--- src/rtl/serial_addsub_nb.sv ---
`default_nettype none
// ============================================================================
// Module      : serial_addsub_nb
// Description : Digit-serial WIDTH-bit adder/subtractor. Handles CHUNK bits
//               per clock through a chained full-adder slice. A register
//               carries between chunks. Completes in N = WIDTH/CHUNK cycles
//               and uses a start/busy/done handshake.
// Ports       : clk, rst          - clock, asynchronous active-high reset
//               start_i           - request (accepted in IDLE or DONE)
//               sub_i             - 0 = add, 1 = subtract (a - b - cin)
//               a_i, b_i          - operands
//               cin_i             - carry-in (add) / borrow-in (subtract)
//               busy_o            - operation in progress
//               done_o            - one-cycle completion pulse
//               sum_o             - registered result
//               carry_o           - carry-out of MSB (subtract: 1 = no borrow)
//               overflow_o        - two's-complement overflow
// Revision    : 1.0 - initial release
// ============================================================================
module serial_addsub_nb #(
    parameter int WIDTH = 16,
    parameter int CHUNK = 4
) (
    input  logic             clk,
    input  logic             rst,
    input  logic             start_i,
    input  logic             sub_i,
    input  logic [WIDTH-1:0] a_i,
    input  logic [WIDTH-1:0] b_i,
    input  logic             cin_i,
    output logic             busy_o,
    output logic             done_o,
    output logic [WIDTH-1:0] sum_o,
    output logic             carry_o,
    output logic             overflow_o
);

    localparam int N    = WIDTH / CHUNK;
    localparam int IDXW = (N > 1) ? $clog2(N) : 1;
    localparam logic [IDXW-1:0] LAST_IDX = IDXW'(N - 1);

    typedef enum logic [1:0] {
        S_IDLE = 2'd0,
        S_RUN  = 2'd1,
        S_DONE = 2'd2
    } state_t;

    state_t            state_q, state_d;
    logic [WIDTH-1:0]  a_q, a_d;
    logic [WIDTH-1:0]  b_q, b_d;
    logic [WIDTH-1:0]  part_q, part_d;
    logic [WIDTH-1:0]  sum_q, sum_d;
    logic [IDXW-1:0]   idx_q, idx_d;
    logic              sub_q, sub_d;
    logic              cy_q, cy_d;
    logic              carry_q, carry_d;
    logic              ovf_q, ovf_d;

    // Operands shift right one chunk per RUN cycle, so the slice always sees
    // the current chunk in the low CHUNK bits. The partial result fills from
    // the top. After N shifts it sits fully aligned.
    logic [CHUNK-1:0]  w_a_chunk;
    logic [CHUNK-1:0]  w_b_chunk;
    logic [CHUNK-1:0]  w_s;
    logic [CHUNK:0]    w_c;
    logic [WIDTH-1:0]  w_a_next;
    logic [WIDTH-1:0]  w_b_next;
    logic [WIDTH-1:0]  w_part_next;

    assign w_a_chunk = a_q[CHUNK-1:0];
    // Subtraction inverts B here. The carry register was preloaded with ~cin,
    // which gives a + ~b + ~cin = a - b - cin.
    assign w_b_chunk = b_q[CHUNK-1:0] ^ {CHUNK{sub_q}};
    assign w_c[0]    = cy_q;

    generate
        for (genvar k = 0; k < CHUNK; k++) begin : g_fa
            assign w_s[k]   = w_a_chunk[k] ^ w_b_chunk[k] ^ w_c[k];
            assign w_c[k+1] = (w_a_chunk[k] & w_b_chunk[k]) |
                              (w_c[k] & (w_a_chunk[k] ^ w_b_chunk[k]));
        end
    endgenerate

    generate
        if (N == 1) begin : g_single
            assign w_a_next    = a_q;
            assign w_b_next    = b_q;
            assign w_part_next = w_s;
        end else begin : g_multi
            assign w_a_next    = {{CHUNK{1'b0}}, a_q[WIDTH-1:CHUNK]};
            assign w_b_next    = {{CHUNK{1'b0}}, b_q[WIDTH-1:CHUNK]};
            assign w_part_next = {w_s, part_q[WIDTH-1:CHUNK]};
        end
    endgenerate

    always_comb begin
        state_d = state_q;
        a_d     = a_q;
        b_d     = b_q;
        part_d  = part_q;
        sum_d   = sum_q;
        idx_d   = idx_q;
        sub_d   = sub_q;
        cy_d    = cy_q;
        carry_d = carry_q;
        ovf_d   = ovf_q;
        case (state_q)
            S_IDLE, S_DONE: begin
                if (start_i) begin
                    state_d = S_RUN;
                    a_d     = a_i;
                    b_d     = b_i;
                    sub_d   = sub_i;
                    cy_d    = sub_i ? ~cin_i : cin_i;
                    idx_d   = '0;
                end else begin
                    state_d = S_IDLE;
                end
            end
            S_RUN: begin
                a_d    = w_a_next;
                b_d    = w_b_next;
                part_d = w_part_next;
                cy_d   = w_c[CHUNK];
                idx_d  = idx_q + 1'b1;
                if (idx_q == LAST_IDX) begin
                    state_d = S_DONE;
                    sum_d   = w_part_next;
                    carry_d = w_c[CHUNK];
                    // Overflow: the carry into the sign bit differs from the
                    // carry out of it.
                    ovf_d   = w_c[CHUNK] ^ w_c[CHUNK-1];
                end
            end
            default: state_d = S_IDLE;
        endcase
    end

    always_ff @(posedge clk or posedge rst) begin
        if (rst) begin
            state_q <= S_IDLE;
            a_q     <= '0;
            b_q     <= '0;
            part_q  <= '0;
            sum_q   <= '0;
            idx_q   <= '0;
            sub_q   <= 1'b0;
            cy_q    <= 1'b0;
            carry_q <= 1'b0;
            ovf_q   <= 1'b0;
        end else begin
            state_q <= state_d;
            a_q     <= a_d;
            b_q     <= b_d;
            part_q  <= part_d;
            sum_q   <= sum_d;
            idx_q   <= idx_d;
            sub_q   <= sub_d;
            cy_q    <= cy_d;
            carry_q <= carry_d;
            ovf_q   <= ovf_d;
        end
    end

    assign busy_o     = (state_q == S_RUN);
    assign done_o     = (state_q == S_DONE);
    assign sum_o      = sum_q;
    assign carry_o    = carry_q;
    assign overflow_o = ovf_q;

endmodule
`default_nettype wire

--- config.mk ---
export PLATFORM = asap7
export DESIGN_NAME = serial_addsub_nb
export DESIGN_NICKNAME = d
export VERILOG_FILES = /design/src/rtl/serial_addsub_nb.sv
export SDC_FILE = /design/constraint.sdc
export NUM_CORES = 1
export LEC_CHECK = 0
export BUFFER_PORTS_ARGS = -buffer_cell BUFx4_ASAP7_75t_R
export CORE_MARGIN = 1
export CORE_UTILIZATION = 39
export CORNER = TC
export CTS_CLUSTER_DIAMETER = 25
export DETAILED_ROUTE_END_ITERATION = 8
export REMOVE_ABC_BUFFERS = 1
export SYNTH_ARGS = -nofsm -noshare
export SYNTH_HDL_FRONTEND = slang
export SYNTH_SLANG_ARGS = --single-unit
export TNS_END_PERCENT = 5
--- constraint.sdc ---
# times in ps, capacitances in fF
create_clock -name clk -period 430 [get_ports clk]
set_clock_uncertainty 5 [all_clocks]
set_input_delay 86 -clock clk [delete_from_list [all_inputs] [get_ports clk]]
set_output_delay 86 -clock clk [all_outputs]
set_load 2 [all_outputs]
==> results of run 1 <==
[worst max-delay path: stages, from the launching register on]
cell	delay (ps)
DFFASRHQNx1_ASAP7_75t_R	80
NAND2x2_ASAP7_75t_R	56
INVx3_ASAP7_75t_R	44
BUFx4_ASAP7_75t_R	45
[routing by layer]
metal  up-vias  share of wire, %
M2        1732                38
M3         162                50
M4          29               9.7
M6           0                 0
M7           -                 0
M5           0               2.6
M1        1178                 -
[cell families after synthesis]
logic type | Yosys count
buf+inv | 83
compound gates | 68
flops | 68
xor+xnor | 6
simple gates | 65
fa+ha+maj | 4
other cells | 1
[sequential cells by signal, summed over array words and instances, names as in the netlist]
| signal | cells |
|---|---|
| state_q | 2 |
| overflow_o | 1 |
| sub_q | 1 |
| carry_o | 1 |
| b_q | 16 |
| a_q | 16 |
| part_q | 12 |
| idx_q | 2 |
| cy_q | 1 |
| sum_o | 16 |
[how the worst max path moves through the flow]
| stage | to | slack [ps] | depth (start not counted) |
|---|---|---|---|
| 2_1_floorplan | busy_o | 2 | 3 |
| 3_3_place_gp | overflow_o$_DFFE_PP0P_ | 60 | 8 |
| 3_5_place_dp | overflow_o$_DFFE_PP0P_ | 58 | 8 |
| 4_1_cts | busy_o | 46 | 3 |
| 5_1_grt | busy_o | 31 | 3 |
| 6_report | busy_o | 44 | 3 |
[cells in the mapped netlist]
| master | n | area, um^2 |
|---|---|---|
| BUFx12f_ASAP7_75t_R | 1 | 0.262 |
| XNOR2x2_ASAP7_75t_R | 4 | 0.642 |
| AND2x2_ASAP7_75t_R | 1 | 0.0875 |
| TIEHIx1_ASAP7_75t_R | 1 | 0.0437 |
| NAND2x1_ASAP7_75t_R | 1 | 0.0875 |
| INVx3_ASAP7_75t_R | 4 | 0.292 |
| OR5x1_ASAP7_75t_R | 2 | 0.233 |
| NAND2x2_ASAP7_75t_R | 2 | 0.292 |
| AO21x1_ASAP7_75t_R | 2 | 0.175 |
| XOR2x2_ASAP7_75t_R | 2 | 0.321 |
| OA211x2_ASAP7_75t_R | 1 | 0.117 |
| FAx1_ASAP7_75t_R | 4 | 0.816 |
| OR4x1_ASAP7_75t_R | 1 | 0.102 |
| BUFx6f_ASAP7_75t_R | 5 | 0.729 |
| AOI21x1_ASAP7_75t_R | 27 | 3.15 |
| INVx1_ASAP7_75t_R | 57 | 2.49 |
| OAI21x1_ASAP7_75t_R | 1 | 0.117 |
| AO32x1_ASAP7_75t_R | 8 | 0.933 |
| OR3x1_ASAP7_75t_R | 1 | 0.0875 |
| BUFx4f_ASAP7_75t_R | 1 | 0.117 |
| NOR2x1_ASAP7_75t_R | 2 | 0.175 |
| AND3x1_ASAP7_75t_R | 37 | 3.24 |
| OA21x2_ASAP7_75t_R | 4 | 0.408 |
| AND4x1_ASAP7_75t_R | 18 | 1.84 |
| DFFASRHQNx1_ASAP7_75t_R | 68 | 25.8 |
| AO221x1_ASAP7_75t_R | 25 | 3.65 |
| BUFx2_ASAP7_75t_R | 15 | 1.09 |
[cell usage in the layout (no fill, tap or decap), drive strengths merged]
| cell type | instances |
|---|---|
| FA | 4 |
| AND4 | 18 |
| OA211 | 1 |
| AO221 | 25 |
| XNOR2 | 4 |
| TIEHI | 68 |
| INV | 61 |
| XOR2 | 2 |
| DFFASRHQN | 68 |
| OR3 | 1 |
| AO21 | 2 |
| AND3 | 37 |
| OR5 | 2 |
| AND2 | 1 |
| NAND2 | 3 |
| OA21 | 4 |
| OAI21 | 1 |
| BUF | 76 |
| OR4 | 1 |
| AO32 | 8 |
| AOI21 | 27 |
| NOR2 | 2 |
[where the power goes]
group / internal (mW) / switching [mW] / total [mW]
registers: 0.307 / 0.0549 / 0.362
clock network: 0.0769 / 0.0612 / 0.138
logic: 0.210 / 0.245 / 0.455
[cell type report]
cell class	instances	area (um^2)	share of cell area [%]
clock buffer	15	1.82	3.12
inverter	61	2.80	4.80
multi-input combinational	143	16.5	28.2
sequential	68	25.8	44.2
tap	80	2.33	4.00
tie	68	2.97	5.09
timing repair buffer	61	6.21	10.6
==> impl_table.tex, run 1 <==
\begin{tabular}{lr}
\hline
Metric & Value \\
\hline
\multicolumn{2}{l}{\textbf{Logic synthesis}} \\
Synth cell types & 27 \\
Simple logic cell fraction of the synthesized area & 13.0\% \\
Xor/xnor cell area share of the yosys netlist & 2.04\% \\
Synthesized flop and latch total & 68 \\
Largest family of logic cells by synthesized area & compound AO/OA/AOI/OAI gates \\
Adder and majority gate portion of the synthesized area & 1.73\% \\
Average instance area after synthesis & 0.160 um\^{}2 \\
Part of the Yosys area used for sequential elements & 54.5\% \\
Cell area after technology mapping & 47.3 um\^{}2 \\
Number of synthesis warnings & 1 \\
Syn Inst Count & 295 \\
Share of the synthesized area in compound gates (AO/OA/AOI/OAI) & 18.1\% \\
\multicolumn{2}{l}{\textbf{Die}} \\
Number of cell rows & 40 \\
DIE AREA & 169 um\^{}2 \\
Floorplan die width & 13.0 um \\
Initial standard-cell utilization of the core & 39.9\% \\
Core region area & 118 um\^{}2 \\
I/O pin total & 57 \\
Vertical die dimension & 13.0 um \\
\multicolumn{2}{l}{\textbf{Final layout}} \\
Final Core Density & 49.3\% \\
Final std cells w/o fill & 496 \\
Fraction of layout cells with a size suffix above 1 & 22.8\% \\
Antenna cells & 0 \\
Total of fill cells in the finished design & 618 \\
Design area & 58.4 um\^{}2 \\
Final net count & 453 \\
Area grow syn2layout & 23.5\% \\
\multicolumn{2}{l}{\textbf{GRT}} \\
GR peak layer & M2 \\
M2 usage in global routing & 14.1\% \\
Grt ovf & 0 \\
Vias in the first global route & 2979 \\
M3 GRT Util & 12.5\% \\
Global-route wire length before repair & 1390 um \\
Overall fraction of global-route tracks in use & 6.30\% \\
Fraction of M4 tracks used by global routing & 2.66\% \\
Pin count of the biggest net entering global routing & 40 \\
\multicolumn{2}{l}{\textbf{Critical path}} \\
Critical path startpoint category & flop \\
Critical Path Fanout Max & 26 \\
Crit. End Element & output port \\
Required time of the worst setup path & 339 ps \\
Start point of the critical path & state\_q[1]\$\_DFFE\_PP0P\_ \\
Count of cells along the worst register-to-register path & 8 \\
Reg2reg start & sub\_q\$\_DFFE\_PP0P\_ \\
CP arrival & 295 ps \\
Setup Crit Path Kind & flop to output port \\
End of the worst register-to-register path & overflow\_o\$\_DFFE\_PP0P\_ \\
Reg2Reg Setup Slack & 57 ps \\
\multicolumn{2}{l}{\textbf{CTS}} \\
Number of H-tree branching levels & 3 \\
Post-CTS Setup Inserts & 0 \\
Clk root buf & BUFx4\_ASAP7\_75t\_R \\
Post-CTS clock slew at the launch and capture registers of the worst setup and hold paths & 22 ps \\
Number of instances resized during post-cts repair & 0 \\
Number of buffers created by CTS & 9 \\
Clock latency reported for the late side of the worst-skew pair & 60 ps \\
TritonCTS sink count & 68 \\
Clock buffer depth & 2 \\
Clock tree from TritonCTS & done \\
Number of hold-repair buffers added at the cts stage & 0 \\
\multicolumn{2}{l}{\textbf{Timing}} \\
Worst hold slack & 49.2 ps \\
Final hold viol count & 0 \\
Maximum clock rate & 2590 MHz \\
Final worst path period need & 386 ps \\
Unrepaired setup endpoints after global routing & false \\
Number of pins exceeding their max-slew limit in the final report & 0 \\
Total of endpoints with negative setup slack in the final report & 0 \\
Final-layout setup total negative slack & 0 ps \\
Worst relative slew slack & 40.5\% \\
Share of the cycle needed by the critical path after routing & 89.7\% \\
Final setup slack of the worst path & 44.1 ps \\
Slew @ Worst Pin & 190 ps \\
\multicolumn{2}{l}{\textbf{Hold path}} \\
Hold Crit Depth & 2 \\
Hold/Removal Path Class & primary input to flop \\
Worst Min Path Start & b\_i[12] \\
Terminating pin of the worst hold path & b\_q[12]\$\_DFFE\_PP0P\_ \\
\multicolumn{2}{l}{\textbf{Power}} \\
Worst VDD drop & 5990 uV \\
Leakage Power & 36.4 nW \\
Power per cell area & 16400 mW/mm\^{}2 \\
Power after layout & 955 uW \\
\multicolumn{2}{l}{\textbf{Routing}} \\
Initial DRT Pass Iterations & 4 \\
Routed vias/inst & 6.25 \\
Iteration-0 DRC count of the detailed router & 138 \\
Via count & 3101 \\
Drc violations & 0 \\
Total routed wire length on the M2 layer & 317 um \\
Wire length after detailed routing & 838 um \\
Average wire per cell in the routed design & 1.69 um \\
M4 wirelength from detailed routing & 81 um \\
Routed wl M3 & 416 um \\
Post-route antenna net violation count & 0 \\
\multicolumn{2}{l}{\textbf{Run status}} \\
Run status & completed \\
\multicolumn{2}{l}{\textbf{Run}} \\
Max-cap viol count & 0 \\
\multicolumn{2}{l}{\textbf{Place}} \\
Placed cell areas & 56.6 um\^{}2 \\
Post-place setup slack & 57.5 ps \\
Global placement routability congestion & 0.514 \\
Cells after DPL & 481 \\
Number of I/O port buffers & 56 \\
Final HPWL from detailed placement & 562 um \\
\hline
\end{tabular}
Power figures use the tool's default switching activity.
==> run 2: changes to the inputs <==
--- a/config.mk
+++ b/config.mk
@@ -5,7 +5,7 @@
 export SDC_FILE = /design/constraint.sdc
 export NUM_CORES = 1
 export LEC_CHECK = 0
-export BUFFER_PORTS_ARGS = -buffer_cell BUFx4_ASAP7_75t_R
+export BUFFER_PORTS_ARGS = -buffer_cell BUFx2_ASAP7_75t_R
 export CORE_MARGIN = 1
 export CORE_UTILIZATION = 39
 export CORNER = TC
==> run 2 against run 1 <==
Effect of this change:
- critical path type is now flop to flop
- via count fell by 0.16%
- hold slack lost 8.3 ps
- cell count grew 0.60%
- flip-flop and latch count did not move
- design area fell by 2.5%
- setup slack improved by 14 ps
- total power decreased by 1.8%
- sequential power is essentially flat
- register-to-register slack is essentially flat
==> impl_table.tex, run 2 (synthesis gave the netlist of run 1 again) <==
\begin{tabular}{lr}
\hline
Metric & Value \\
\hline
\multicolumn{2}{l}{\textbf{CTS}} \\
Clock tree from TritonCTS & done \\
Number of hold-repair buffers added at the cts stage & 0 (unchanged) \\
Number of instances resized during post-cts repair & 0 (unchanged) \\
Post-CTS Setup Inserts & 0 (unchanged) \\
TritonCTS sink count & 68 (unchanged) \\
Post-CTS clock slew at the launch and capture registers of the worst setup and hold paths & 22 ps (about the same) \\
Clock latency reported for the late side of the worst-skew pair & 62 ps (about the same) \\
Clk root buf & BUFx4\_ASAP7\_75t\_R \\
Number of buffers created by CTS & 9 (unchanged) \\
Clock buffer depth & 2 (unchanged) \\
Number of H-tree branching levels & 3 (unchanged) \\
\multicolumn{2}{l}{\textbf{Power}} \\
Power per cell area & 16500 mW/mm\^{}2 (+0.74\%) \\
Net Sw Power & 366 uW (+1.5\%) \\
Power after layout & 938 uW (-1.8\%) \\
Combinational fraction of design power & 46.8\% (-0.8 points) \\
Share of power burned in the clock network & 14.6\% (about the same) \\
Net Sw Frac & 39.1\% (+1.3 points) \\
Internal Power & 572 uW (-3.8\%) \\
Worst VDD drop & 6560 uV (+9.5\%) \\
Leakage Power & 33.5 nW (-8.0\%) \\
Fraction of power consumed by sequential logic & 38.5\% (+0.6 points) \\
\multicolumn{2}{l}{\textbf{Critical path}} \\
Number of buffer and inverter instances along the worst setup path & 0 (-2) \\
Worst path max stage delay & 64 ps (-17 ps) \\
Family with the most delay on the worst path & adder cells \\
Reg2Reg Setup Slack & 58 ps (about the same) \\
CP arrival & 411 ps (+116 ps) \\
Critical path startpoint category & flop \\
Slowest cell on crit path & DFFASRHQNx1\_ASAP7\_75t\_R \\
Critical Path Fanout Max & 3 (-88\%) \\
Cell mode on critical path & FAx1\_ASAP7\_75t\_R \\
Crit. End Element & flop \\
Required time of the worst setup path & 469 ps (+130 ps) \\
Setup Crit Path Kind & flop to flop \\
Start point of the critical path & sub\_q\$\_DFFE\_PP0P\_ \\
Reg2reg start & sub\_q\$\_DFFE\_PP0P\_ \\
Crit path cell chain & XNOR2x2 -> FAx1 -> FAx1 -> FAx1 -> FAx1 -> XNOR2x2 -> AND4x1 -> AO21x1 \\
\multicolumn{2}{l}{\textbf{Die}} \\
DIE AREA & 169 um\^{}2 (unchanged) \\
Floorplan die width & 13.0 um (unchanged) \\
Vertical die dimension & 13.0 um (unchanged) \\
Initial standard-cell utilization of the core & 39.9\% (unchanged) \\
I/O pin total & 57 (unchanged) \\
Core region area & 118 um\^{}2 (unchanged) \\
Number of cell rows & 40 (unchanged) \\
\multicolumn{2}{l}{\textbf{Timing}} \\
Number of pins exceeding their max-slew limit in the final report & 0 (unchanged) \\
Final hold viol count & 0 (unchanged) \\
Slew @ Worst Pin & 189 ps (-1.52 ps) \\
Worst relative slew slack & 40.9\% (+0.48 points) \\
Maximum clock rate & 2690 MHz (+3.8\%) \\
Total of endpoints with negative setup slack in the final report & 0 (unchanged) \\
Final-layout setup total negative slack & 0 ps (unchanged) \\
Share of the cycle needed by the critical path after routing & 86.5\% (-3.3 points) \\
Final worst path period need & 372 ps (-14.1 ps) \\
Unrepaired setup endpoints after global routing & false \\
\multicolumn{2}{l}{\textbf{Place}} \\
Global placement routability congestion & 0.519 (+0.99\%) \\
Number of I/O port buffers & 56 (unchanged) \\
Final HPWL from detailed placement & 580 um (+3.2\%) \\
\multicolumn{2}{l}{\textbf{GRT}} \\
Grt ovf & 0 (unchanged) \\
Overall fraction of global-route tracks in use & 6.38\% (+0.083 points) \\
Pin count of the biggest net entering global routing & 40 (unchanged) \\
Vias in the first global route & 2918 (-2.0\%) \\
Global-route wire length before repair & 1380 um (-0.79\%) \\
\multicolumn{2}{l}{\textbf{Hold path}} \\
Hold/Removal Path Class & primary input to flop \\
Worst Min Path Start & b\_i[12] \\
\multicolumn{2}{l}{\textbf{Final layout}} \\
Total of fill cells in the finished design & 656 (+6.1\%) \\
Final net count & 455 (+0.44\%) \\
Antenna cells & 0 (unchanged) \\
Fraction of layout cells with a size suffix above 1 & 23.4\% (+0.55 points) \\
Area grow syn2layout & 20.4\% \\
Most frequent cells in the layout & DFFASRHQNx1\_ASAP7\_75t\_R (68), TIEHIx1\_ASAP7\_75t\_R (68), BUFx2\_ASAP7\_75t\_R (58), INVx1\_ASAP7\_75t\_R (56), AND3x1\_ASAP7\_75t\_R (37) \\
\multicolumn{2}{l}{\textbf{Run}} \\
Max-cap viol count & 0 (unchanged) \\
\multicolumn{2}{l}{\textbf{Routing}} \\
Iteration-0 DRC count of the detailed router & 164 (+19\%) \\
Initial DRT Pass Iterations & 4 (unchanged) \\
Routed vias/inst & 6.20 (-0.76\%) \\
Via count & 3096 (-0.16\%) \\
Wire length after detailed routing & 853 um (+1.8\%) \\
Average wire per cell in the routed design & 1.71 um (+1.2\%) \\
Post-route antenna net violation count & 0 (unchanged) \\
Drc violations & 0 (unchanged) \\
\multicolumn{2}{l}{\textbf{Run status}} \\
Run status & completed \\
\hline
\end{tabular}
-- run 2: cell types whose count changed in the layout (fill, tap and decap cells not counted) --
cell and change:
BUFx8_ASAP7_75t_R -1, BUFx3_ASAP7_75t_R +2, INVx5_ASAP7_75t_R +1, BUFx2_ASAP7_75t_R +56, BUFx4_ASAP7_75t_R -56, INVx3_ASAP7_75t_R +1
-- run 2: worst paths after layout --
kind,endpoint,depth (start not counted)
max,overflow_o$_DFFE_PP0P_,8
min,b_q[12]$_DFFE_PP0P_,2
max reg2reg,overflow_o$_DFFE_PP0P_,8
min reg2reg,part_q[4]$_DFFE_PP0P_,1
max in group asynchronous,b_q[15]$_DFFE_PP0P_,3
min in group asynchronous,sum_o[1]$_DFFE_PP0P_,2
-- run 2: area by class of cell --
class / instances / area [um^2] / share of cell area, %
flip-flops and latches: 68 / 25.8 / 45.3
repair buffers: 63 / 4.75 / 8.35
inverters: 61 / 2.80 / 4.92
clock buffers: 14 / 1.65 / 2.89
well taps: 80 / 2.33 / 4.10
clock inverters: 2 / 0.175 / 0.307
multi-input cells: 143 / 16.5 / 28.9
tie cells: 68 / 2.97 / 5.23
-- run 2: layer usage --
metal,vias up,routed length [um],track usage [%]
M1,1183,-,-
M2,1716,331,14.4
M3,168,412,12.2
M4,29,79,2.49
M5,0,29,2.55
M6,0,0,0
M7,-,0,0
-- run 2: through the flow --
stage,area [um^2],std cells,utilization (%),setup WS [ps],hold slack [ps]
floorplan,48.0,340,-,1.83,50.2
global placement,55.1,483,46.5,61.3,52.1
detailed placement,55.1,483,46.5,57.4,52.5
CTS,56.9,499,48.1,56.0,39.2
global route,56.9,499,48.1,41.8,36.2
finish,56.9,499,48.1,58.2,40.9
-- run 2: power by group through the flow --
stage | clock network [mW] | registers (mW) | logic (mW)
global route | 0.146 | 0.367 | 0.465
detailed placement | 0 | 0.368 | 0.443
CTS | 0.140 | 0.363 | 0.443
global placement | 0 | 0.367 | 0.438
finish | 0.137 | 0.362 | 0.439
floorplan | 0 | 0.381 | 0.340
-- run 2: worst register-to-register path, stage delays in order (launching register included) --
cell and delay, ps:
DFFASRHQNx1_ASAP7_75t_R 64, XNOR2x2_ASAP7_75t_R 41, FAx1_ASAP7_75t_R 27, FAx1_ASAP7_75t_R 35, FAx1_ASAP7_75t_R 52, FAx1_ASAP7_75t_R 47
XNOR2x2_ASAP7_75t_R 37, AND4x1_ASAP7_75t_R 31, AO21x1_ASAP7_75t_R 17
